[src/rtl/fetch_ctrl_pkg.sv]
// -----------------------------------------------------------------------------
// fetch_ctrl_pkg
// Shared definitions for the fetch path: address / instruction widths, the
// fetch FSM state encoding and a small PC helper. Also used by the
// instruction memory and decode stage.
// -----------------------------------------------------------------------------
package fetch_ctrl_pkg;

    localparam int ADDR_W  = 8;
    localparam int INSTR_W = 32;

    // Encoding is visible on the state output, so values are fixed.
    typedef enum logic [1:0] {
        ST_IDLE   = 2'd0,
        ST_RUN    = 2'd1,
        ST_DRAIN  = 2'd2,
        ST_HALTED = 2'd3
    } fetch_state_e;

    // Sequential word address, wrapping modulo 256.
    function automatic logic [ADDR_W-1:0] pc_inc(input logic [ADDR_W-1:0] pc);
        return pc + 8'd1;
    endfunction

endpackage

[src/rtl/fetch_buf.sv]
// -----------------------------------------------------------------------------
// fetch_buf
// Two-entry tagged instruction FIFO. Slot 0 is always the head, so the head
// outputs come straight from registers and stay stable under back-pressure.
// Ports:
//   i_clk, i_rst            clock, synchronous active-high reset
//   i_flush                 drop all entries (enqueue is suppressed upstream)
//   i_enq, i_enq_instr/pc   write one tagged instruction
//   i_ready                 consumer accepts the head when it is valid
//   o_instr, o_pc, o_valid  head entry
//   o_deq                   head handshake happens this cycle
//   o_count                 number of valid entries (0..2)
// -----------------------------------------------------------------------------
module fetch_buf
    import fetch_ctrl_pkg::*;
(
    input  logic               i_clk,
    input  logic               i_rst,
    input  logic               i_flush,
    input  logic               i_enq,
    input  logic [INSTR_W-1:0] i_enq_instr,
    input  logic [ADDR_W-1:0]  i_enq_pc,
    input  logic               i_ready,
    output logic [INSTR_W-1:0] o_instr,
    output logic [ADDR_W-1:0]  o_pc,
    output logic               o_valid,
    output logic               o_deq,
    output logic [1:0]         o_count
);

    logic [INSTR_W-1:0] r_instr0;
    logic [INSTR_W-1:0] r_instr1;
    logic [ADDR_W-1:0]  r_pc0;
    logic [ADDR_W-1:0]  r_pc1;
    logic [1:0]         r_count;

    logic               w_deq;
    logic [1:0]         w_count_after_deq;

    assign w_deq             = (r_count != 2'd0) && i_ready;
    assign w_count_after_deq = r_count - {1'b0, w_deq};

    // Entry storage and occupancy; a new entry lands in the first free slot
    // left after this cycle's dequeue has shifted slot 1 down.
    always_ff @(posedge i_clk) begin
        if (i_rst) begin
            r_instr0 <= 32'h0000_0000;
            r_instr1 <= 32'h0000_0000;
            r_pc0    <= 8'h00;
            r_pc1    <= 8'h00;
            r_count  <= 2'd0;
        end else begin
            if (w_deq && (r_count == 2'd2)) begin
                r_instr0 <= r_instr1;
                r_pc0    <= r_pc1;
            end
            if (i_enq) begin
                if (w_count_after_deq == 2'd0) begin
                    r_instr0 <= i_enq_instr;
                    r_pc0    <= i_enq_pc;
                end else begin
                    r_instr1 <= i_enq_instr;
                    r_pc1    <= i_enq_pc;
                end
            end
            if (i_flush) begin
                r_count <= 2'd0;
            end else begin
                r_count <= w_count_after_deq + {1'b0, i_enq};
            end
        end
    end

    assign o_instr = r_instr0;
    assign o_pc    = r_pc0;
    assign o_valid = (r_count != 2'd0);
    assign o_deq   = w_deq;
    assign o_count = r_count;

endmodule

[src/rtl/fetch_ctrl.sv]
// -----------------------------------------------------------------------------
// fetch_ctrl
// Instruction fetch controller: FSM, next-PC and issue logic in front of a
// memory that returns data the cycle after the address is presented. Returned
// words are tagged with their address and queued in a 2-entry FIFO.
// Ports:
//   FETCH_CTRL_clk / _rst           clock, synchronous active-high reset
//   FETCH_CTRL_start                leave IDLE/HALTED, enter RUN
//   FETCH_CTRL_halt_req             stop issuing and drain
//   FETCH_CTRL_redir_valid / _pc    redirect strobe and target
//   FETCH_CTRL_imem_pc              registered memory address
//   FETCH_CTRL_imem_instr           memory read data
//   FETCH_CTRL_instr / _instr_pc    head instruction and its address tag
//   FETCH_CTRL_instr_valid / _ready head handshake
//   FETCH_CTRL_state                IDLE=0 RUN=1 DRAIN=2 HALTED=3
// -----------------------------------------------------------------------------
module fetch_ctrl
    import fetch_ctrl_pkg::*;
#(
    parameter logic [ADDR_W-1:0] RESET_PC     = 8'h00,
    parameter bit                HALT_ON_WRAP = 1'b1
) (
    input  logic               FETCH_CTRL_clk,
    input  logic               FETCH_CTRL_rst,
    input  logic               FETCH_CTRL_start,
    input  logic               FETCH_CTRL_halt_req,
    input  logic               FETCH_CTRL_redir_valid,
    input  logic [ADDR_W-1:0]  FETCH_CTRL_redir_pc,
    output logic [ADDR_W-1:0]  FETCH_CTRL_imem_pc,
    input  logic [INSTR_W-1:0] FETCH_CTRL_imem_instr,
    output logic [INSTR_W-1:0] FETCH_CTRL_instr,
    output logic [ADDR_W-1:0]  FETCH_CTRL_instr_pc,
    output logic               FETCH_CTRL_instr_valid,
    input  logic               FETCH_CTRL_instr_ready,
    output logic [1:0]         FETCH_CTRL_state
);

    fetch_state_e      r_state;
    fetch_state_e      w_state_nxt;
    logic [ADDR_W-1:0] r_next_pc;
    logic [ADDR_W-1:0] w_next_pc_nxt;
    logic [ADDR_W-1:0] r_imem_pc;
    logic              r_inflight;   // data for tag r_imem_pc is on the bus now

    logic              w_redir;
    logic              w_issue;
    logic              w_enq;
    logic              w_deq;
    logic [1:0]        w_count;
    logic [2:0]        w_occ;

    // Redirects only matter while the fetch path is active.
    assign w_redir = FETCH_CTRL_redir_valid && ((r_state == ST_RUN) || (r_state == ST_DRAIN));

    // Occupancy counts the head leaving this cycle, so a steady stream keeps
    // one entry buffered plus one read in flight and still issues every cycle.
    assign w_occ   = {1'b0, w_count} + {2'b00, r_inflight} - {2'b00, w_deq};
    assign w_issue = (r_state == ST_RUN) && !FETCH_CTRL_halt_req && !w_redir && (w_occ < 3'd2);

    // A redirect squashes whatever is returning in the strobe cycle.
    assign w_enq   = r_inflight && !w_redir;

    // Next-state and next-PC selection.
    always_comb begin
        w_state_nxt   = r_state;
        w_next_pc_nxt = r_next_pc;
        case (r_state)
            ST_IDLE: begin
                if (FETCH_CTRL_start && !FETCH_CTRL_halt_req) begin
                    w_state_nxt   = ST_RUN;
                    w_next_pc_nxt = RESET_PC;
                end else begin
                    w_state_nxt   = ST_IDLE;
                end
            end
            ST_RUN: begin
                if (FETCH_CTRL_halt_req) begin
                    w_state_nxt = ST_DRAIN;
                end else if (w_issue && HALT_ON_WRAP && (r_next_pc == 8'hFF)) begin
                    w_state_nxt = ST_DRAIN;
                end else begin
                    w_state_nxt = ST_RUN;
                end
            end
            ST_DRAIN: begin
                if (!w_redir && (w_count == 2'd0) && !r_inflight) begin
                    w_state_nxt = ST_HALTED;
                end else begin
                    w_state_nxt = ST_DRAIN;
                end
            end
            ST_HALTED: begin
                if (FETCH_CTRL_start && !FETCH_CTRL_halt_req) begin
                    w_state_nxt = ST_RUN;
                end else begin
                    w_state_nxt = ST_HALTED;
                end
            end
            default: begin
                w_state_nxt = ST_IDLE;
            end
        endcase

        // Redirect and issue never coincide (issue is blocked by a redirect).
        if (w_redir) begin
            w_next_pc_nxt = FETCH_CTRL_redir_pc;
        end else if (w_issue) begin
            w_next_pc_nxt = pc_inc(r_next_pc);
        end else begin
            w_next_pc_nxt = w_next_pc_nxt;
        end
    end

    // State, PC and in-flight tracking registers.
    always_ff @(posedge FETCH_CTRL_clk) begin
        if (FETCH_CTRL_rst) begin
            r_state    <= ST_IDLE;
            r_next_pc  <= RESET_PC;
            r_imem_pc  <= RESET_PC;
            r_inflight <= 1'b0;
        end else begin
            r_state    <= w_state_nxt;
            r_next_pc  <= w_next_pc_nxt;
            if (w_issue) begin
                r_imem_pc <= r_next_pc;
            end
            r_inflight <= w_issue;
        end
    end

    fetch_buf u_buf (
        .i_clk       (FETCH_CTRL_clk),
        .i_rst       (FETCH_CTRL_rst),
        .i_flush     (w_redir),
        .i_enq       (w_enq),
        .i_enq_instr (FETCH_CTRL_imem_instr),
        .i_enq_pc    (r_imem_pc),
        .i_ready     (FETCH_CTRL_instr_ready),
        .o_instr     (FETCH_CTRL_instr),
        .o_pc        (FETCH_CTRL_instr_pc),
        .o_valid     (FETCH_CTRL_instr_valid),
        .o_deq       (w_deq),
        .o_count     (w_count)
    );

    assign FETCH_CTRL_imem_pc = r_imem_pc;
    assign FETCH_CTRL_state   = r_state;

endmodule

[config.mk]
export PLATFORM = ihp-sg13g2
export DESIGN_NAME = fetch_ctrl
export DESIGN_NICKNAME = d
export VERILOG_FILES = /design/src/rtl/fetch_ctrl_pkg.sv /design/src/rtl/fetch_buf.sv /design/src/rtl/fetch_ctrl.sv
export SDC_FILE = /design/constraint.sdc
export NUM_CORES = 1
export LEC_CHECK = 0
export BUFFER_PORTS_ARGS = -buffer_cell sg13g2_buf_1
export CORE_MARGIN = 35
export CORE_UTILIZATION = 52
export DETAILED_ROUTE_END_ITERATION = 12
export GPL_ROUTABILITY_DRIVEN = 0
export GPL_TIMING_DRIVEN = 0
export PLACE_DENSITY = 0.78
export SLEW_MARGIN = 20
export SYNTH_ARGS = -nofsm -noshare
export SYNTH_HDL_FRONTEND = slang
export SYNTH_HIERARCHICAL = 1
export SYNTH_SLANG_ARGS = --single-unit
[constraint.sdc]
create_clock -name FETCH_CTRL_clk -period 1.3 [get_ports FETCH_CTRL_clk]
set_input_delay 0.26 -clock FETCH_CTRL_clk [delete_from_list [all_inputs] [get_ports FETCH_CTRL_clk]]
set_output_delay 0.26 -clock FETCH_CTRL_clk [all_outputs]
set_load 0.05 [all_outputs]
[ihp-sg13g2_excerpts/config.mk]
# Excerpt of ihp-sg13g2/config.mk
# A value set with ?= is a default, which the design's own settings replace.
export DONT_USE_CELLS += \
sg13g2_lgcp_1 \
sg13g2_sighold \
sg13g2_slgcp_1 \
sg13g2_dfrbp_2
export MIN_ROUTING_LAYER    ?= Metal2
export MAX_ROUTING_LAYER    ?= Metal5
[ihp-sg13g2_excerpts/tech.lef]
# Excerpt of ihp-sg13g2/lef/sg13g2_tech.lef
LAYER Metal2
  TYPE ROUTING ;
  DIRECTION VERTICAL ;
  PITCH 0.48 ;
  WIDTH 0.20 ;
END Metal2
LAYER Metal3
  TYPE ROUTING ;
  DIRECTION HORIZONTAL ;
  PITCH 0.42 ;
  WIDTH 0.20 ;
END Metal3
LAYER Metal4
  TYPE ROUTING ;
  DIRECTION VERTICAL ;
  PITCH 0.48 ;
  WIDTH 0.20 ;
END Metal4
LAYER Metal5
  TYPE ROUTING ;
  DIRECTION HORIZONTAL ;
  PITCH 0.42 ;
  WIDTH 0.20 ;
END Metal5
# Excerpt of ihp-sg13g2/lef/sg13g2_stdcell.lef
SITE CoreSite
  CLASS CORE ;
  SIZE 0.48 BY 3.78 ;
END CoreSite
[ihp-sg13g2_excerpts/setRC.tcl]
# Excerpt of ihp-sg13g2/setRC.tcl
# Resistance in kohm and capacitance in pF, per um of wire. Final timing uses extracted values instead.
set_layer_rc -layer Metal2 -resistance 2.53519E-03 -capacitance 1.69121E-04
set_layer_rc -layer Metal3 -resistance 1.54329E-03 -capacitance 1.82832E-04
set_layer_rc -layer Metal4 -resistance 6.31424E-04 -capacitance 1.66454E-04
set_layer_rc -layer Metal5 -resistance 6.84051E-04 -capacitance 8.57431E-05
set_wire_rc -signal -resistance 2.07259E-03 -capacitance 1.73072E-04
set_wire_rc -clock -resistance 2.48603E-03 -capacitance 1.44812E-04
[ihp-sg13g2_excerpts/cells.lib]
/* Excerpt of the cell library that the flow read, with its values unchanged. It holds, for a
   selection of cell families, the type with the most total area after synthesis (run 1). Some cells
   of the worst setup path after layout (run 1) are included. Delay tables are given for some arcs
   of that path, cut to the rows and columns near its slews and loads. Everything else is left out.
   */
/* ihp-sg13g2/lib/sg13g2_stdcell_typ_1p20V_25C.lib */
library (sg13g2_stdcell_typ_1p20V_25C) {
  delay_model : table_lookup;
  capacitive_load_unit (1,pf);
  leakage_power_unit : "1pW";
  time_unit : "1ns";
  voltage_unit : "1V";
  nom_temperature : 25;
  nom_voltage : 1.2;
  operating_conditions (sg13g2_stdcell_typ_1p20V_25C) {
    process : 1;
    temperature : 25;
    voltage : 1.2;
  }
  lu_table_template (TIMING_DELAY_7x7ds1) {
    variable_1 : input_net_transition;
    variable_2 : total_output_net_capacitance;
  }
  cell (sg13g2_a221oi_1) {
    area : 14.5152;
    cell_leakage_power : 157.856;
    pin (Y) {
      direction : "output";
      function : "!((A1*A2)+(B1*B2)+C1)";
    }
    pin (A1) {
      direction : "input";
      capacitance : 0.00296655;
    }
    pin (A2) {
      direction : "input";
      capacitance : 0.00300247;
    }
    pin (B1) {
      direction : "input";
      capacitance : 0.00292453;
    }
    pin (B2) {
      direction : "input";
      capacitance : 0.00302059;
    }
    pin (C1) {
      direction : "input";
      capacitance : 0.0028559;
    }
  }
  cell (sg13g2_and2_1) {
    area : 9.072;
    pin (X) {
      direction : "output";
      function : "(A*B)";
      timing () {
        related_pin : "A";
        timing_sense : positive_unate;
        timing_type : combinational;
        cell_fall (TIMING_DELAY_7x7ds1) {
          index_1 ("0.0186, 0.0966");
          index_2 ("0.001, 0.0234, 0.039");
          values ( \
            "0.0563805, 0.112298, 0.147222", \
            "0.0899375, 0.147249, 0.182314" \
          );
        }
      }
    }
    pin (A) {
      direction : "input";
      capacitance : 0.00254256;
    }
    pin (B) {
      direction : "input";
      capacitance : 0.00253612;
    }
  }
  cell (sg13g2_buf_1) {
    area : 7.2576;
    pin (X) {
      direction : "output";
      function : "A";
      timing () {
        related_pin : "A";
        timing_sense : positive_unate;
        timing_type : combinational;
        cell_fall (TIMING_DELAY_7x7ds1) {
          index_1 ("0.0186, 0.0966");
          index_2 ("0.001, 0.0234");
          values ( \
            "0.0526983, 0.107891", \
            "0.0854813, 0.142136" \
          );
        }
      }
    }
    pin (A) {
      direction : "input";
      capacitance : 0.00226339;
    }
  }
  cell (sg13g2_dfrbpq_1) {
    area : 48.9888;
    cell_leakage_power : 510.516;
    pin (Q) {
      direction : "output";
      function : "IQ";
    }
    pin (CLK) {
      direction : "input";
      capacitance : 0.00276968;
    }
    pin (D) {
      direction : "input";
      capacitance : 0.00141962;
    }
    pin (RESET_B) {
      direction : "input";
      capacitance : 0.00508666;
    }
    ff (IQ,IQN) {
      clear : "RESET_B'";
      clocked_on : "CLK";
      next_state : "D";
    }
  }
  cell (sg13g2_dfrbpq_2) {
    area : 50.8032;
    pin (Q) {
      direction : "output";
      function : "IQ";
      timing () {
        related_pin : "CLK";
        timing_sense : non_unate;
        timing_type : rising_edge;
        cell_rise (TIMING_DELAY_7x7ds1) {
          index_1 ("0.0186, 0.0966");
          index_2 ("0.001, 0.0468");
          values ( \
            "0.167479, 0.239245", \
            "0.205028, 0.276785" \
          );
        }
      }
    }
    pin (CLK) {
      direction : "input";
      capacitance : 0.00277906;
    }
    pin (D) {
      direction : "input";
      capacitance : 0.00142328;
    }
    pin (RESET_B) {
      direction : "input";
      capacitance : 0.00513072;
    }
    ff (IQ,IQN) {
      clear : "RESET_B'";
      clocked_on : "CLK";
      next_state : "D";
    }
  }
  cell (sg13g2_inv_2) {
    area : 7.2576;
    pin (Y) {
      direction : "output";
      function : "!(A)";
      timing () {
        related_pin : "A";
        timing_sense : negative_unate;
        timing_type : combinational;
        cell_rise (TIMING_DELAY_7x7ds1) {
          index_1 ("0.0186, 0.0966");
          index_2 ("0.001, 0.0468, 0.078");
          values ( \
            "0.0178818, 0.0843021, 0.127549", \
            "0.0336635, 0.126716, 0.171697" \
          );
        }
      }
    }
    pin (A) {
      direction : "input";
      capacitance : 0.00567488;
    }
  }
  cell (sg13g2_mux2_1) {
    area : 18.144;
    cell_leakage_power : 246.339;
    pin (X) {
      direction : "output";
      function : "(!S*A0)+(S*A1)";
    }
    pin (A0) {
      direction : "input";
      capacitance : 0.00278055;
    }
    pin (A1) {
      direction : "input";
      capacitance : 0.00288461;
    }
    pin (S) {
      direction : "input";
      capacitance : 0.00505031;
    }
  }
  cell (sg13g2_nand2_1) {
    area : 7.2576;
    cell_leakage_power : 81.2456;
    pin (Y) {
      direction : "output";
      function : "!(A*B)";
    }
    pin (A) {
      direction : "input";
      capacitance : 0.00288593;
    }
    pin (B) {
      direction : "input";
      capacitance : 0.00297812;
    }
  }
  cell (sg13g2_nand4_1) {
    area : 10.8864;
    pin (Y) {
      direction : "output";
      function : "!(A*B*C*D)";
      timing () {
        related_pin : "B";
        timing_sense : negative_unate;
        timing_type : combinational;
        cell_fall (TIMING_DELAY_7x7ds1) {
          index_1 ("0.0966, 0.174");
          index_2 ("0.001, 0.0234, 0.039");
          values ( \
            "0.0971045, 0.281225, 0.404159", \
            "0.115536, 0.311595, 0.435433" \
          );
        }
      }
    }
    pin (A) {
      direction : "input";
      capacitance : 0.00287103;
    }
    pin (B) {
      direction : "input";
      capacitance : 0.00301034;
    }
    pin (C) {
      direction : "input";
      capacitance : 0.00302907;
    }
    pin (D) {
      direction : "input";
      capacitance : 0.00299934;
    }
  }
  cell (sg13g2_nor2b_1) {
    area : 9.072;
    cell_leakage_power : 130.258;
    pin (Y) {
      direction : "output";
      function : "!(A+!B_N)";
    }
    pin (A) {
      direction : "input";
      capacitance : 0.00292348;
    }
    pin (B_N) {
      direction : "input";
      capacitance : 0.00226593;
    }
  }
}
# Yosys cells after proc, flatten, opt, wreduce, memory -nomap -nowiden
# Index checks and enable logic that the tools add are counted.
# totals
regBits	101
in_bits	46
out_inout_bits	51
word_cells	61
# op_classes
add_sub_neg	5
order_cmp	1
eq_ne	5
muxes	16
bitwise_logic	1
n_reduce_logical	24
# op_table
operator	count
32-bit 2-to-1 mux	3
8-bit 2-to-1 mux	7
1-bit logical AND	11
8-bit by 1-bit adder with 8-bit output, second input constant	1
8-bit == test, second input constant	1
2-bit case mux with 4 select lines	1
2-bit == test, second input constant	3
2-bit logical NOT	3
2-bit 2-to-1 mux	3
3-bit nonzero test	2
2-bit AND reduction	2
2-bit by 1-bit adder with 3-bit output	1
1-bit logical NOT	3
3-bit by 2-bit less-than comparator with 1-bit output, second input constant	1
3-bit by 1-bit subtractor with 3-bit output	1
2-bit by 1-bit adder with 2-bit output	1
2-bit by 1-bit == test with 1-bit output, second input constant	1
1-bit 2-to-1 mux	2
2-bit nonzero test	1
2-bit OR reduction	1
2-bit by 1-bit subtractor with 2-bit output	1
1-bit logical OR	1
1-bit inverter	1

# Longest topological paths before layout
# Gate-level depths: netlist (run 1).
# depth
ltp_word	10
mapped_depth	12
ltp_nobuf	8

# By module
# Netlist (run 1), hierarchy kept.
# by_module_without_submodules
module	n_inst	cells_each	area_per_inst_um2	seq_area_each_um2
fetch_buf	1	475	8206.8	4017.1
fetch_ctrl	1	135	2106.1	930.8

# Least setup slack after synthesis (run 1)
# OpenSTA, ideal clock, no wires.
# synth_path
kind	register to register
from	register u_buf.r_count[0] (netlist: u_buf/o_count[0])
to	register r_next_pc[3]
arrival_ns	1.504
t_required_ns	1.177
slack_ns	-0.327
path_stages_with_launch	12
n_path_buf	3
synth_period_minus_slack_ns	1.627
path_cell_list	dfrbpq_1 -> buf_8 -> buf_1 -> or2_1 -> nand2_1 -> inv_1 -> nand2b_2 -> mux2_2 -> nor3_2 -> buf_8 -> a22oi_1 -> a21oi_1
# synth_via
elab_chain_len	7
word_cells_on_any_way	11
# synth_lines
element	line_no	text
from (decl)	fetch_buf.sv:35	logic [1:0] r_count;
from (signal assigned)	fetch_buf.sv:69	r_count <= w_count_after_deq + {1'b0, i_enq};
2-bit nonzero test (*)	-	
net FETCH_CTRL_instr_valid	fetch_ctrl.sv:33	output logic FETCH_CTRL_instr_valid,
1-bit logical AND (*)	fetch_buf.sv:40	assign w_deq = (r_count != 2'd0) && i_ready;
net w_deq	fetch_ctrl.sv:48	logic w_deq;
3-bit by 1-bit subtractor with 3-bit output (*)	fetch_ctrl.sv:57	assign w_occ = {1'b0, w_count} + {2'b00, r_inflight} - {2'b00, w_deq};
3-bit by 2-bit less-than comparator with 1-bit output (*)	fetch_ctrl.sv:58	assign w_issue = (r_state == ST_RUN) && !FETCH_CTRL_halt_req && !w_redir && (w_occ < 3'd2);
1-bit logical AND (*)	fetch_ctrl.sv:58	
3-bit nonzero test (no line) or 8-bit 2-to-1 mux (tied branches)	-	
2-bit AND reduction (no line) or 8-bit 2-to-1 mux (tied branches)	-	
to (signal assigned)	fetch_ctrl.sv:123	r_next_pc <= w_next_pc_nxt;
to (decl)	fetch_ctrl.sv:40	logic [ADDR_W-1:0] r_next_pc;
# The timed path passes the listed nets; every way through them passes the cells marked *.
# A chain may end at the register's enable or synchronous reset.

# Final worst setup path (run 1)
# layout_path
from	register u_buf.r_count[0] (netlist: u_buf/o_count[0])
to	register r_next_pc[4]
# layout_via
elab_chain_len	7
word_cells_on_any_way	11
# layout_lines
element	line_no
2-bit nonzero test (*)	fetch_buf.sv:40
1-bit logical AND (*)	fetch_buf.sv:40
net w_deq	fetch_ctrl.sv:48
3-bit by 1-bit subtractor with 3-bit output (*)	fetch_ctrl.sv:57
3-bit by 2-bit less-than comparator with 1-bit output (*)	fetch_ctrl.sv:58
1-bit logical AND (*)	fetch_ctrl.sv:58
3-bit nonzero test (no line) or 8-bit 2-to-1 mux (tied branches)	-
2-bit AND reduction (no line) or 8-bit 2-to-1 mux (tied branches)	-
# Marked as above.

# Cells and area after synthesis (run 1), for the excerpt's cell types
# synth_cells_by_type
lib_cell	count	total_area_um2
dfrbpq_1	101	4947.9
nor2b_1	83	753.0
mux2_1	40	725.8
a221oi_1	42	609.6
nand2_1	65	471.7
buf_1	17	123.4
and2_1	7	63.5
nand4_1	3	32.7
other types (25)	252	2585.4
all cells	610	10312.9

# Worst setup path after layout (run 1), arc by arc
# With extracted wires. A load is pins plus wire; the timer also models wire resistance, so a delay can differ from the table's value at that load.
# layout_launch
kind	register to register
launch_clock_arrival_ns	0.2950
# layout_arcs
lib_cell	pins	edges	input_wire_delay_ns	input_slew_ns	load_pF	cell_delay_ns	t_out_ns
dfrbpq_2	CLK to Q	rise to rise	0.0000	0.0298	0.0252	0.2105	0.5054
buf_16	A to X	rise to rise	0.0004	0.0627	0.0270	0.0824	0.5883
buf_16	A to X	rise to rise	0.0005	0.0226	0.0177	0.0612	0.6500
or2_2	B to X	rise to rise	0.0002	0.0186	0.0104	0.0773	0.7275
nand2_2	A to Y	rise to fall	0.0001	0.0346	0.0064	0.0445	0.7720
inv_2	A to Y	fall to rise	0.0001	0.0336	0.0138	0.0408	0.8128
nand2b_2	B to Y	rise to fall	0.0001	0.0365	0.0100	0.0533	0.8662
buf_1	A to X	fall to fall	0.0001	0.0444	0.0048	0.0729	0.9392
a22oi_1	A1 to Y	fall to rise	0.0001	0.0252	0.0118	0.1202	1.0595
nand4_1	B to Y	rise to fall	0.0002	0.1348	0.0121	0.2000	1.2596
buf_2	A to X	fall to fall	0.0002	0.1711	0.0306	0.1618	1.4216
and2_1	A to X	fall to fall	0.0004	0.0622	0.0035	0.0815	1.5034
a221oi_1	A1 to Y	fall to rise	0.0000	0.0248	0.0019	0.1175	1.6210
# layout_path_end
arrival_ns	1.6210
t_required_ns	1.4549
slack_ns	-0.1660

==> metrics.md, run 1 <==
| Metric | Value |
|---|---|
| Outcome | `complete, but fails checks` |
| Failing checks | `max-fanout violations, negative setup slack` |
| Site Rows | `36` |
| CTS tree | `built` |
| Max cap viols | `0` |
| Final TNS setup | `-2.32 ns` |
| Synthesis-stage register bit count | `101` |
| Slew HR | `0.898` |
| Clk Latency, worst-skew pair | `0.30 ns` |
| Post-Syn Area | `10,300 um2` |
| Crit Path Category | `reg -> reg` |
| Synthesis-to-layout area growth | `34.7%` |
| Clock buffer depth | `2` |
| Half-perimeter wire length after placement | `19.0 mm` |
| Top FF cell, synth | `dfrbpq_1` |
| Most common library cells after synthesis | `dfrbpq_1, nor2b_1, nand2_1` |
| Grt ovf | `0` |
| Fmax | `682 MHz` |
| Die X | `211 um` |
| Level count of the clock H-tree | `4` |
| Die span in y | `211 um` |
| Top-count cell post-synth | `dfrbpq_1` |
| Final min period | `1.47 ns` |
| Setup crit start | `u_buf/o_count[0]` |
| RSZ-0062 raised after global routing | `true` |
| Initial Util | `0.539` |
| Iteration-0 DRC Markers | `394` |
| Ant. Diodes | `0` |
| Vias | `5,348` |
| WL/cell | `27.6 um` |
| CP endpoint kind | `flop` |
| Layout cell share with drive strength beyond 1 | `0.138` |
| Max stage delay on crit path | `0.21 ns` |
| Max Slew Vio Count | `0` |
| Number of hold buffers added after CTS | `0` |
| Max-fanout violation count | `1` |
| Clock-pin slew on the worst setup and hold paths | `0.03 ns` |
| Initial DRT Pass Iterations | `5` |
| Worst min-delay path category | `in -> reg` |
| Final Net Count | `951` |
| Well Taps | `0` |
| Clock sinks | `101` |
| DRT antenna net count | `0` |
| Beginning of the worst register-to-register path | `u_buf/o_count[0]` |
| Mux share of post-synthesis cell area | `0.0723` |
| Vias in the first global route | `5,378` |
| Yosys cell types | `33` |
| Routed wire length | `25.2 mm` |
| Seq/Total Area, Yosys | `0.480` |
| Io pins | `97` |
| Worst slack, placed | `-0.887 ns` |
| Leakage | `435 nW` |
| Post-synthesis xor/xnor area fraction | `0.00704` |
| Cts bufs inserted | `17` |
| Worst-path cell chain | `buf_16 -> buf_16 -> or2_2 -> nand2_2 -> inv_2 -> nand2b_2 -> buf_1 -> a22oi_1 -> nand4_1 -> buf_2 -> and2_1 -> a221oi_1` |
| Die area | `44,500 um2` |
| Final Hold Vio Count | `0` |
| Final setup fails | `32` |
| Simple-gate share of the synthesized area | `0.185` |
| Post-route setup slack | `-0.166 ns` |
| DRC Markers | `0` |
| Peak supply drop | `8.14 mV` |
| Fin crit share | `1.13` |
| Critical path's most frequent cell | `buf_16` |
| Post-synth top area cell | `dfrbpq_1` |
| Synth warnings | `4` |
| Vias/cell | `5.85` |
| Critical Path Start Type | `flop` |
| Pwr per Cell Area | `538 nW/um2` |
| Core area | `19,100 um2` |
| First-pass GRT wire length | `38.0 mm` |
| Worst-margin pin slew | `0.256 ns` |
| CP Max Fanout | `7` |
| Largest family of logic cells by synthesized area | `simple AND/OR/NAND/NOR gates` |
| Initial antenna violation count | `0` |
| CP required | `1.45 ns` |
| Maximum number of pins on one net before global-route repair | `17` |
| Final setup skew | `0.0136 ns` |
| Ranking of synthesized cells by area | `dfrbpq_1, nor2b_1, mux2_1` |
| Compound-cell area share of the yosys netlist | `0.141` |
| Port Buffers | `94` |
| Total global routing track utilization | `0.0736` |
| Slowest cell on the critical path | `dfrbpq_2` |
| Hold_sp | `FETCH_CTRL_rst` |
| Synth Instances | `610` |
| CTS root buf | `buf_8` |
| Post-synthesis area per instance | `16.9 um2` |
| Power, Total | `7.47 mW` |
| CP arrival | `1.62 ns` |
| Top-area cell type share of the netlist area | `0.480` |
## metrics by stage
stage	utilization	cells	instance area [um2]	hold WS, ns
final	0.726	914	13900	0.0713
after floorplan	-	709	11200	0.292
after detailed placement	0.641	852	12300	0.294
after CTS	0.729	908	13900	0.0629
after global placement	0.622	803	11900	0.289
after global routing	0.726	914	13900	0.0498
## path summary, 6_finish.rpt
| kind | slack, ns | depth (start not counted) | end |
|---|---|---|---|
| setup / recovery | -0.17 | 12 | r_next_pc[4] |
| hold / removal | 0.07 | 2 | FETCH_CTRL_imem_pc[1] |
| setup reg to reg | -0.17 | 12 | r_next_pc[4] |
| hold reg to reg | 0.30 | 2 | u_buf/o_instr[16] |
## worst max-delay path: cells and delay by family (launching register included)
family | cells | cell delay [ns]
compound gates | 2 | 0.24
buf+inv | 5 | 0.41
flops | 1 | 0.21
simple gates | 5 | 0.45
## placed cells by master (no fill, tap or decap), types with 2 or more instances in the layout
master / n
a22oi_1: 51
inv_1: 61
nand2b_1: 4
mux2_1: 40
nor2b_1: 81
buf_1: 160
nand3b_1: 3
nand2_2: 10
buf_8: 22
nor4_1: 2
xnor2_1: 4
tiehi: 101
buf_4: 3
nor2_1: 44
nor2b_2: 3
and2_1: 6
buf_2: 35
nand4_1: 3
a221oi_1: 42
dfrbpq_1: 97
o21ai_1: 4
a21o_1: 5
nand3_1: 7
nand2_1: 55
dfrbpq_2: 4
buf_16: 34
a21oi_2: 8
a21oi_1: 13
## sequential cells by signal, indices dropped and copies added, names as in the netlist
signal              count
u_buf/o_pc              8
u_buf/o_instr          32
u_buf/r_instr1         32
r_inflight              1
u_buf/o_count           2
u_buf/r_pc1             8
FETCH_CTRL_state        2
FETCH_CTRL_imem_pc      8
r_next_pc               8
## timing repair
item / 4_1_cts / 5_1_grt
resized for setup: 88 / 18
pin swaps: 36 / 23
setup buffers: 37 / 14
endpoints found under the setup margin: 102 / 100
## logic make-up (layout without fill, tap and decap cells)
group / after synthesis / in the layout
compound gates: 123 / 123
xor+xnor: 5 / 5
buf+inv: 111 / 316
flops: 101 / 101
mux: 41 / 41
other cells: 2 / 101
simple gates: 227 / 227
## layout make-up
cell class              count  area (um2)
plain buffers              49         735
clock buffers              17         749
clock inverters            11        59.9
fillers                   841        5240
inverters                  51         279
multi-input cells         396        4280
flip-flops and latches    101        4960
tie cells                 101         733
repair buffers            188        2100
## where the power goes
part / total, mW / switching (mW) / internal, mW
logic: 0.386 / 0.245 / 0.141
clock network: 2.82 / 0.950 / 1.87
registers: 4.27 / 0.0162 / 4.25
total: 7.47 / 1.21 / 6.26
## routing by layer
layer	track usage	vias up	wire length, um
Metal5	0	-	13
Metal4	0.00240	2	1580
Metal3	0.115	229	10800
Metal2	0.184	2452	12800
Metal1	-	2665	-
No activity file was read; power rests on OpenSTA's default activity.
==> inputs of run 2 (changes only) <==
--- a/config.mk
+++ b/config.mk
@@ -10,7 +10,8 @@
 export CORE_UTILIZATION = 52
 export DETAILED_ROUTE_END_ITERATION = 12
 export GPL_ROUTABILITY_DRIVEN = 0
-export GPL_TIMING_DRIVEN = 0
+export GPL_TIMING_DRIVEN = 1
+export MAX_ROUTING_LAYER = Metal4
 export PLACE_DENSITY = 0.78
 export SLEW_MARGIN = 20
 export SYNTH_ARGS = -nofsm -noshare
==> metrics.md, run 2 (synthesis gave the netlist of run 1 again) <==
| Metric | Value |
|---|---|
| Level count of the clock H-tree | `4 (unchanged)` |
| Critical Path Start Type | `flop` |
| Worst min-delay path category | `in -> reg` |
| Cts bufs inserted | `17 (unchanged)` |
| Clk Latency, worst-skew pair | `0.30 ns (about the same)` |
| DRT antenna net count | `0 (unchanged)` |
| Final min period | `1.29 ns (-0.180 ns)` |
| RSZ-0062 raised after global routing | `true` |
| Half-perimeter wire length after placement | `17.8 mm (-6.3%)` |
| Iteration-0 DRC Markers | `330 (-16%)` |
| Maximum number of pins on one net before global-route repair | `17 (unchanged)` |
| CTS tree | `built` |
| Well Taps | `0 (unchanged)` |
| Routed wire length | `22.1 mm (-12%)` |
| Die area | `44,500 um2 (unchanged)` |
| Power, Total | `7.42 mW (-0.66%)` |
| Port Buffers | `96 (+2.1%)` |
| Final instance area | `12,900 um2 (-7.0%)` |
| Number of hold buffers added after CTS | `0 (unchanged)` |
| Slew HR | `0.893 (-0.00478)` |
| Pwr per Cell Area | `574 nW/um2 (+6.8%)` |
| Io pins | `97 (unchanged)` |
| Max cap viols | `0 (unchanged)` |
| Min Hold Slack | `0.136 ns (+0.0646 ns)` |
| CP required | `1.44 ns (about the same)` |
| Site Rows | `36 (unchanged)` |
| Layout cell share with drive strength beyond 1 | `0.103 (-0.0348)` |
| Commonest non-fill, non-tap cell in the layout | `buf_1` |
| Die span in y | `211 um (unchanged)` |
| Total global routing track utilization | `0.0916 (+0.0180)` |
| Leakage | `467 nW (+7.2%)` |
| Die X | `211 um (unchanged)` |
| Final setup fails | `0 (-100%)` |
| Initial DRT Pass Iterations | `5 (unchanged)` |
| CP endpoint kind | `flop` |
| Vias in the first global route | `5,249 (-2.4%)` |
| Final TNS setup | `0 ns (+2.32 ns)` |
| Placed cell areas | `12,000 um2 (-2.0%)` |
| Fmax | `778 MHz (+14%)` |
| Max-fanout violation count | `1 (unchanged)` |
| Clock-pin slew on the worst setup and hold paths | `0.03 ns (about the same)` |
| Core area | `19,100 um2 (unchanged)` |
| Final Hold Vio Count | `0 (unchanged)` |
| Most frequent cells in the layout | `buf_1, tiehi, dfrbpq_1` |
| Failing checks | `max-fanout violations` |
| CP arrival | `1.42 ns (-0.20 ns)` |
| Ant. Diodes | `0 (unchanged)` |
| Initial antenna violation count | `0 (unchanged)` |
| Worst slack, placed | `-0.0371 ns (+0.850 ns)` |
| Crit Path Category | `reg -> reg` |
| Max Slew Vio Count | `0 (unchanged)` |
| Post-route setup slack | `0.0140 ns (+0.180 ns)` |
| First-pass GRT wire length | `35.2 mm (-7.6%)` |
| Clock sinks | `101 (unchanged)` |
| Final setup skew | `0.00415 ns (-0.00948 ns)` |
| Initial Util | `0.539 (unchanged)` |
| Peak supply drop | `18.2 mV (+120%)` |
| Fin crit share | `0.989 (-0.138)` |
| CTS root buf | `buf_8` |
| DRC Markers | `0 (unchanged)` |
| Final Net Count | `920 (-3.3%)` |
| Outcome | `complete, but fails checks` |
| Synthesis-to-layout area growth | `25.3%` |
| CP Max Fanout | `8 (+1)` |
| Worst-margin pin slew | `0.268 ns (+0.0120 ns)` |
| Grt ovf | `0 (unchanged)` |
| Vias/cell | `5.72 (-2.2%)` |
| WL/cell | `25.0 um (-9.4%)` |
| Vias | `5,054 (-5.5%)` |
| Clock buffer depth | `2 (unchanged)` |
-- run 2: power by group --
| group | switching, mW | internal (mW) | total, mW |
|---|---|---|---|
| clock | 0.943 | 1.87 | 2.81 |
| combinational | 0.227 | 0.118 | 0.344 |
| sequential | 0.0156 | 4.25 | 4.27 |
-- run 2: metrics by stage --
step / util / instances
6_report: 0.675 / 883
5_1_grt: 0.675 / 883
4_1_cts: 0.671 / 881
3_5_place_dp: 0.628 / 852
3_3_place_gp: 0.628 / 852
2_1_floorplan: - / 709
-- run 2: path summary, 6_finish.rpt --
check        slack [ns]                end                   start  cells past startpoint
max                0.01      u_buf/o_pc[5]     FETCH_CTRL_state[0]                      9
min                0.14       r_next_pc[7]  FETCH_CTRL_redir_pc[7]                      3
max reg2reg        0.01      u_buf/o_pc[5]     FETCH_CTRL_state[0]                      9
min reg2reg        0.30  u_buf/o_instr[23]       u_buf/o_instr[23]                      2
-- run 2: metal layers --
| metal | global-route usage | wire length (um) |
|---|---|---|
| Metal3 | 0.103 | 9490 |
| Metal2 | 0.168 | 11900 |
| Metal5 | - | 0 |
| Metal4 | 0.000384 | 702 |
-- run 2: repair_timing --
item | 4_1_cts | 5_1_grt
setup buffers | 1 | 2
gates resized for setup | 2 | 15
endpoints found under the setup margin | 1 | 40
endpoints found under the hold margin | 0 | 0
pin swaps | 3 | 6
cloned | 0 | 0
-- run 2: worst max-delay path, stage by stage (launching register included) --
cell,delay (ns)
dfrbpq_2,0.19
xor2_1,0.13
and2_2,0.14
nor2b_2,0.04
nor2b_2,0.10
buf_8,0.09
and2_2,0.10
buf_8,0.10
buf_16,0.08
a221oi_1,0.17
-- run 2: final cells by class --
| class | count | area [um2] |
|---|---|---|
| fill | 935 | 6220 |
| sequential | 101 | 4950 |
| multi-input combinational | 396 | 4230 |
| timing repair buffer | 206 | 1910 |
| clock buffer | 17 | 749 |
| tie | 101 | 733 |
| inverter | 51 | 279 |
| clock inverter | 11 | 59.9 |
==> inputs of run 3 (changes only) <==
--- a/config.mk
+++ b/config.mk
@@ -7,12 +7,12 @@
 export LEC_CHECK = 0
 export BUFFER_PORTS_ARGS = -buffer_cell sg13g2_buf_1
 export CORE_MARGIN = 35
-export CORE_UTILIZATION = 52
+export CORE_UTILIZATION = 50
 export DETAILED_ROUTE_END_ITERATION = 12
 export GPL_ROUTABILITY_DRIVEN = 0
 export GPL_TIMING_DRIVEN = 1
 export MAX_ROUTING_LAYER = Metal4
-export PLACE_DENSITY = 0.78
+export PLACE_DENSITY = 0.76
 export SLEW_MARGIN = 20
 export SYNTH_ARGS = -nofsm -noshare
 export SYNTH_HDL_FRONTEND = slang
==> metrics.md, run 3 (synthesis gave the netlist of run 1 again) <==
| Metric | Value |
|---|---|
| Die area | `45,600 um2 (+2.7%)` |
| Vias | `4,982 (-1.4%)` |
| Beginning of the worst register-to-register path | `u_buf/o_count[0]` |
| Commonest non-fill, non-tap cell in the layout | `buf_1` |
| Iteration-0 DRC Markers | `265 (-20%)` |
| Pwr per Cell Area | `575 nW/um2 (+0.12%)` |
| RSZ-0062 raised after global routing | `true` |
| CTS tree | `built` |
| Final Hold Vio Count | `0 (unchanged)` |
| CP required | `1.46 ns (+0.02 ns)` |
| CP endpoint kind | `flop` |
| Level count of the clock H-tree | `4 (unchanged)` |
| DRC Markers | `0 (unchanged)` |
| R2R Setup Slk | `0.05 ns (+0.03 ns)` |
| Layout cell share with drive strength beyond 1 | `0.0970 (-0.00610)` |
| First-pass GRT wire length | `34.1 mm (-3.1%)` |
| Ant. Diodes | `0 (unchanged)` |
| Synthesis-to-layout area growth | `26.0%` |
| Slew HR | `0.897 (+0.00406)` |
| WL/cell | `24.9 um (-0.39%)` |
| Worst R2R End | `r_next_pc[1]` |
| Power, Total | `7.47 mW (+0.71%)` |
| Total global routing track utilization | `0.0894 (-0.00225)` |
| Routed wire length | `22.1 mm (about the same)` |
| GR Util Metal3 | `0.101 (-0.00248)` |
| CP Max Fanout | `5 (-3)` |
| Fillcell total | `993 (+6.2%)` |
| FF+latch area | `4950 um2 (unchanged)` |
| Initial Util | `0.514 (-0.0251)` |
| Clock sinks | `101 (unchanged)` |
| Clock-pin slew on the worst setup and hold paths | `0.03 ns (about the same)` |
| Metal4 Usage GRT | `0 (-0.000384)` |
| Dpl cells | `845 (-0.82%)` |
| Initial DRT Pass Iterations | `4 (-1)` |
| Metal3 wire length | `9.40 mm (-0.88%)` |
| Final setup fails | `0 (unchanged)` |
| Max cap viols | `0 (unchanged)` |
| Post-Layout Cell Count | `887 (+0.45%)` |
| Max Slew Vio Count | `0 (unchanged)` |
| Max-fanout violation count | `1 (unchanged)` |
| Clock buffer depth | `2 (unchanged)` |
| Leakage | `523 nW (+12%)` |
| Wire length on Metal4 | `533 um (-24%)` |
| Port Buffers | `96 (unchanged)` |
| Worst min-delay path category | `in -> reg` |
| Half-perimeter wire length after placement | `17.7 mm (-0.24%)` |
| Clk Latency, worst-skew pair | `0.30 ns (about the same)` |
| Crit Path Category | `reg -> reg` |
| Busiest layer in global routing | `Metal2` |
| CP arrival | `1.41 ns (about the same)` |
| Grt ovf | `0 (unchanged)` |
| Die span in y | `214 um (+1.3%)` |
| Outcome | `complete, but fails checks` |
| Critical Path Start Type | `flop` |
| DRT antenna net count | `0 (unchanged)` |
| Final Net Count | `920 (unchanged)` |
| Cts bufs inserted | `17 (unchanged)` |
| Post-route setup slack | `0.0475 ns (+0.0336 ns)` |
| Fmax | `798 MHz (+2.7%)` |
| Final min period | `1.25 ns (-0.0336 ns)` |
| Worst-margin pin slew | `0.258 ns (-0.0102 ns)` |
| Hold_sp | `FETCH_CTRL_redir_pc[7]` |
| Fin crit share | `0.963 (-0.0258)` |
| Number of hold buffers added after CTS | `0 (unchanged)` |
| Core area | `20,100 um2 (+4.9%)` |
| Maximum number of pins on one net before global-route repair | `17 (unchanged)` |
| Die X | `214 um (+1.3%)` |
| Worst Hold End | `r_next_pc[7]` |
| Metal2 WL | `12.1 mm (+2.2%)` |
| Initial antenna violation count | `0 (unchanged)` |
| Site Rows | `37 (+2.8%)` |
| Hold depth | `3 (unchanged)` |
| CTS root buf | `buf_8` |
| Failing checks | `max-fanout violations` |
| Vias in the first global route | `5,018 (-4.4%)` |
| Final setup skew | `0.00225 ns (-0.00189 ns)` |
| Vias/cell | `5.62 (-1.9%)` |
| Peak supply drop | `6.35 mV (-65%)` |
| Io pins | `97 (unchanged)` |
| Worst slack, placed | `-0.0261 ns (+0.0110 ns)` |
| Area of the multi-input gates | `4230 um2 (unchanged)` |
| Routing usage on Metal2 | `0.164 (-0.00398)` |
| R2r worst-path depth | `9 (unchanged)` |
| Well Taps | `0 (unchanged)` |
| Most frequent cells in the layout | `buf_1, tiehi, dfrbpq_1` |
==> run 3: per-layer routing <==
metal | part of all wire | vias up
Metal5 | 0 | -
Metal1 | - | 2613
Metal3 | 0.43 | 134
Metal4 | 0.024 | 0
Metal2 | 0.55 | 2235
==> run 3: critical path: stages, from the launching register on <==
cell	delay (ns)
dfrbpq_2	0.18
or2_2	0.14
nand2_2	0.04
inv_2	0.04
nand2b_2	0.04
mux2_2	0.19
nor3_2	0.12
buf_2	0.13
a22oi_1	0.08
a221oi_1	0.16
==> run 3: cell type report <==
cell class                 count  area share
sequential                   101       0.381
multi-input combinational    396       0.326
timing repair buffer         206       0.151
clock buffer                  21      0.0599
tie                          101      0.0564
inverter                      51      0.0215
clock inverter                11     0.00461
==> run 3: per-stage QoR <==
stage | TNS (ns) | utilization | instance area, um2 | hold WS (ns)
6_report | 0 | 0.647 | 13000 | 0.128
3_5_place_dp | -0.0680 | 0.598 | 12000 | 0.292
2_1_floorplan | -8.08 | - | 11200 | 0.292
5_1_grt | -0.0884 | 0.647 | 13000 | 0.117
4_1_cts | 0 | 0.641 | 12900 | 0.109
3_3_place_gp | 0 | 0.598 | 12000 | 0.285
==> run 3: worst max-delay path by stage <==
stage,depth (start not counted),endpoint,startpoint,slack [ns]
floorplan,12,u_buf/o_instr[10],FETCH_CTRL_state[0],-0.15
global placement,8,r_next_pc[1],u_buf/o_count[1],0.02
detailed placement,7,u_buf/o_instr[17],FETCH_CTRL_instr_ready,-0.03
CTS,7,u_buf/o_instr[5],u_buf/o_count[0],0.02
global route,8,u_buf/o_instr[17],FETCH_CTRL_state[0],-0.02
finish,9,r_next_pc[1],u_buf/o_count[0],0.05
==> run 3: power by group <==
group / switching (mW) / internal [mW]
Clock: 0.958 / 1.90
Sequential: 0.0137 / 4.25
Combinational: 0.228 / 0.121
Total: 1.20 / 6.27
==> run 3: repair_timing <==
action / in CTS / in global routing
endpoints found under the setup margin: 4 / 57
setup buffers: 3 / 7
resized for setup: 1 / 17
pin swaps: 2 / 14
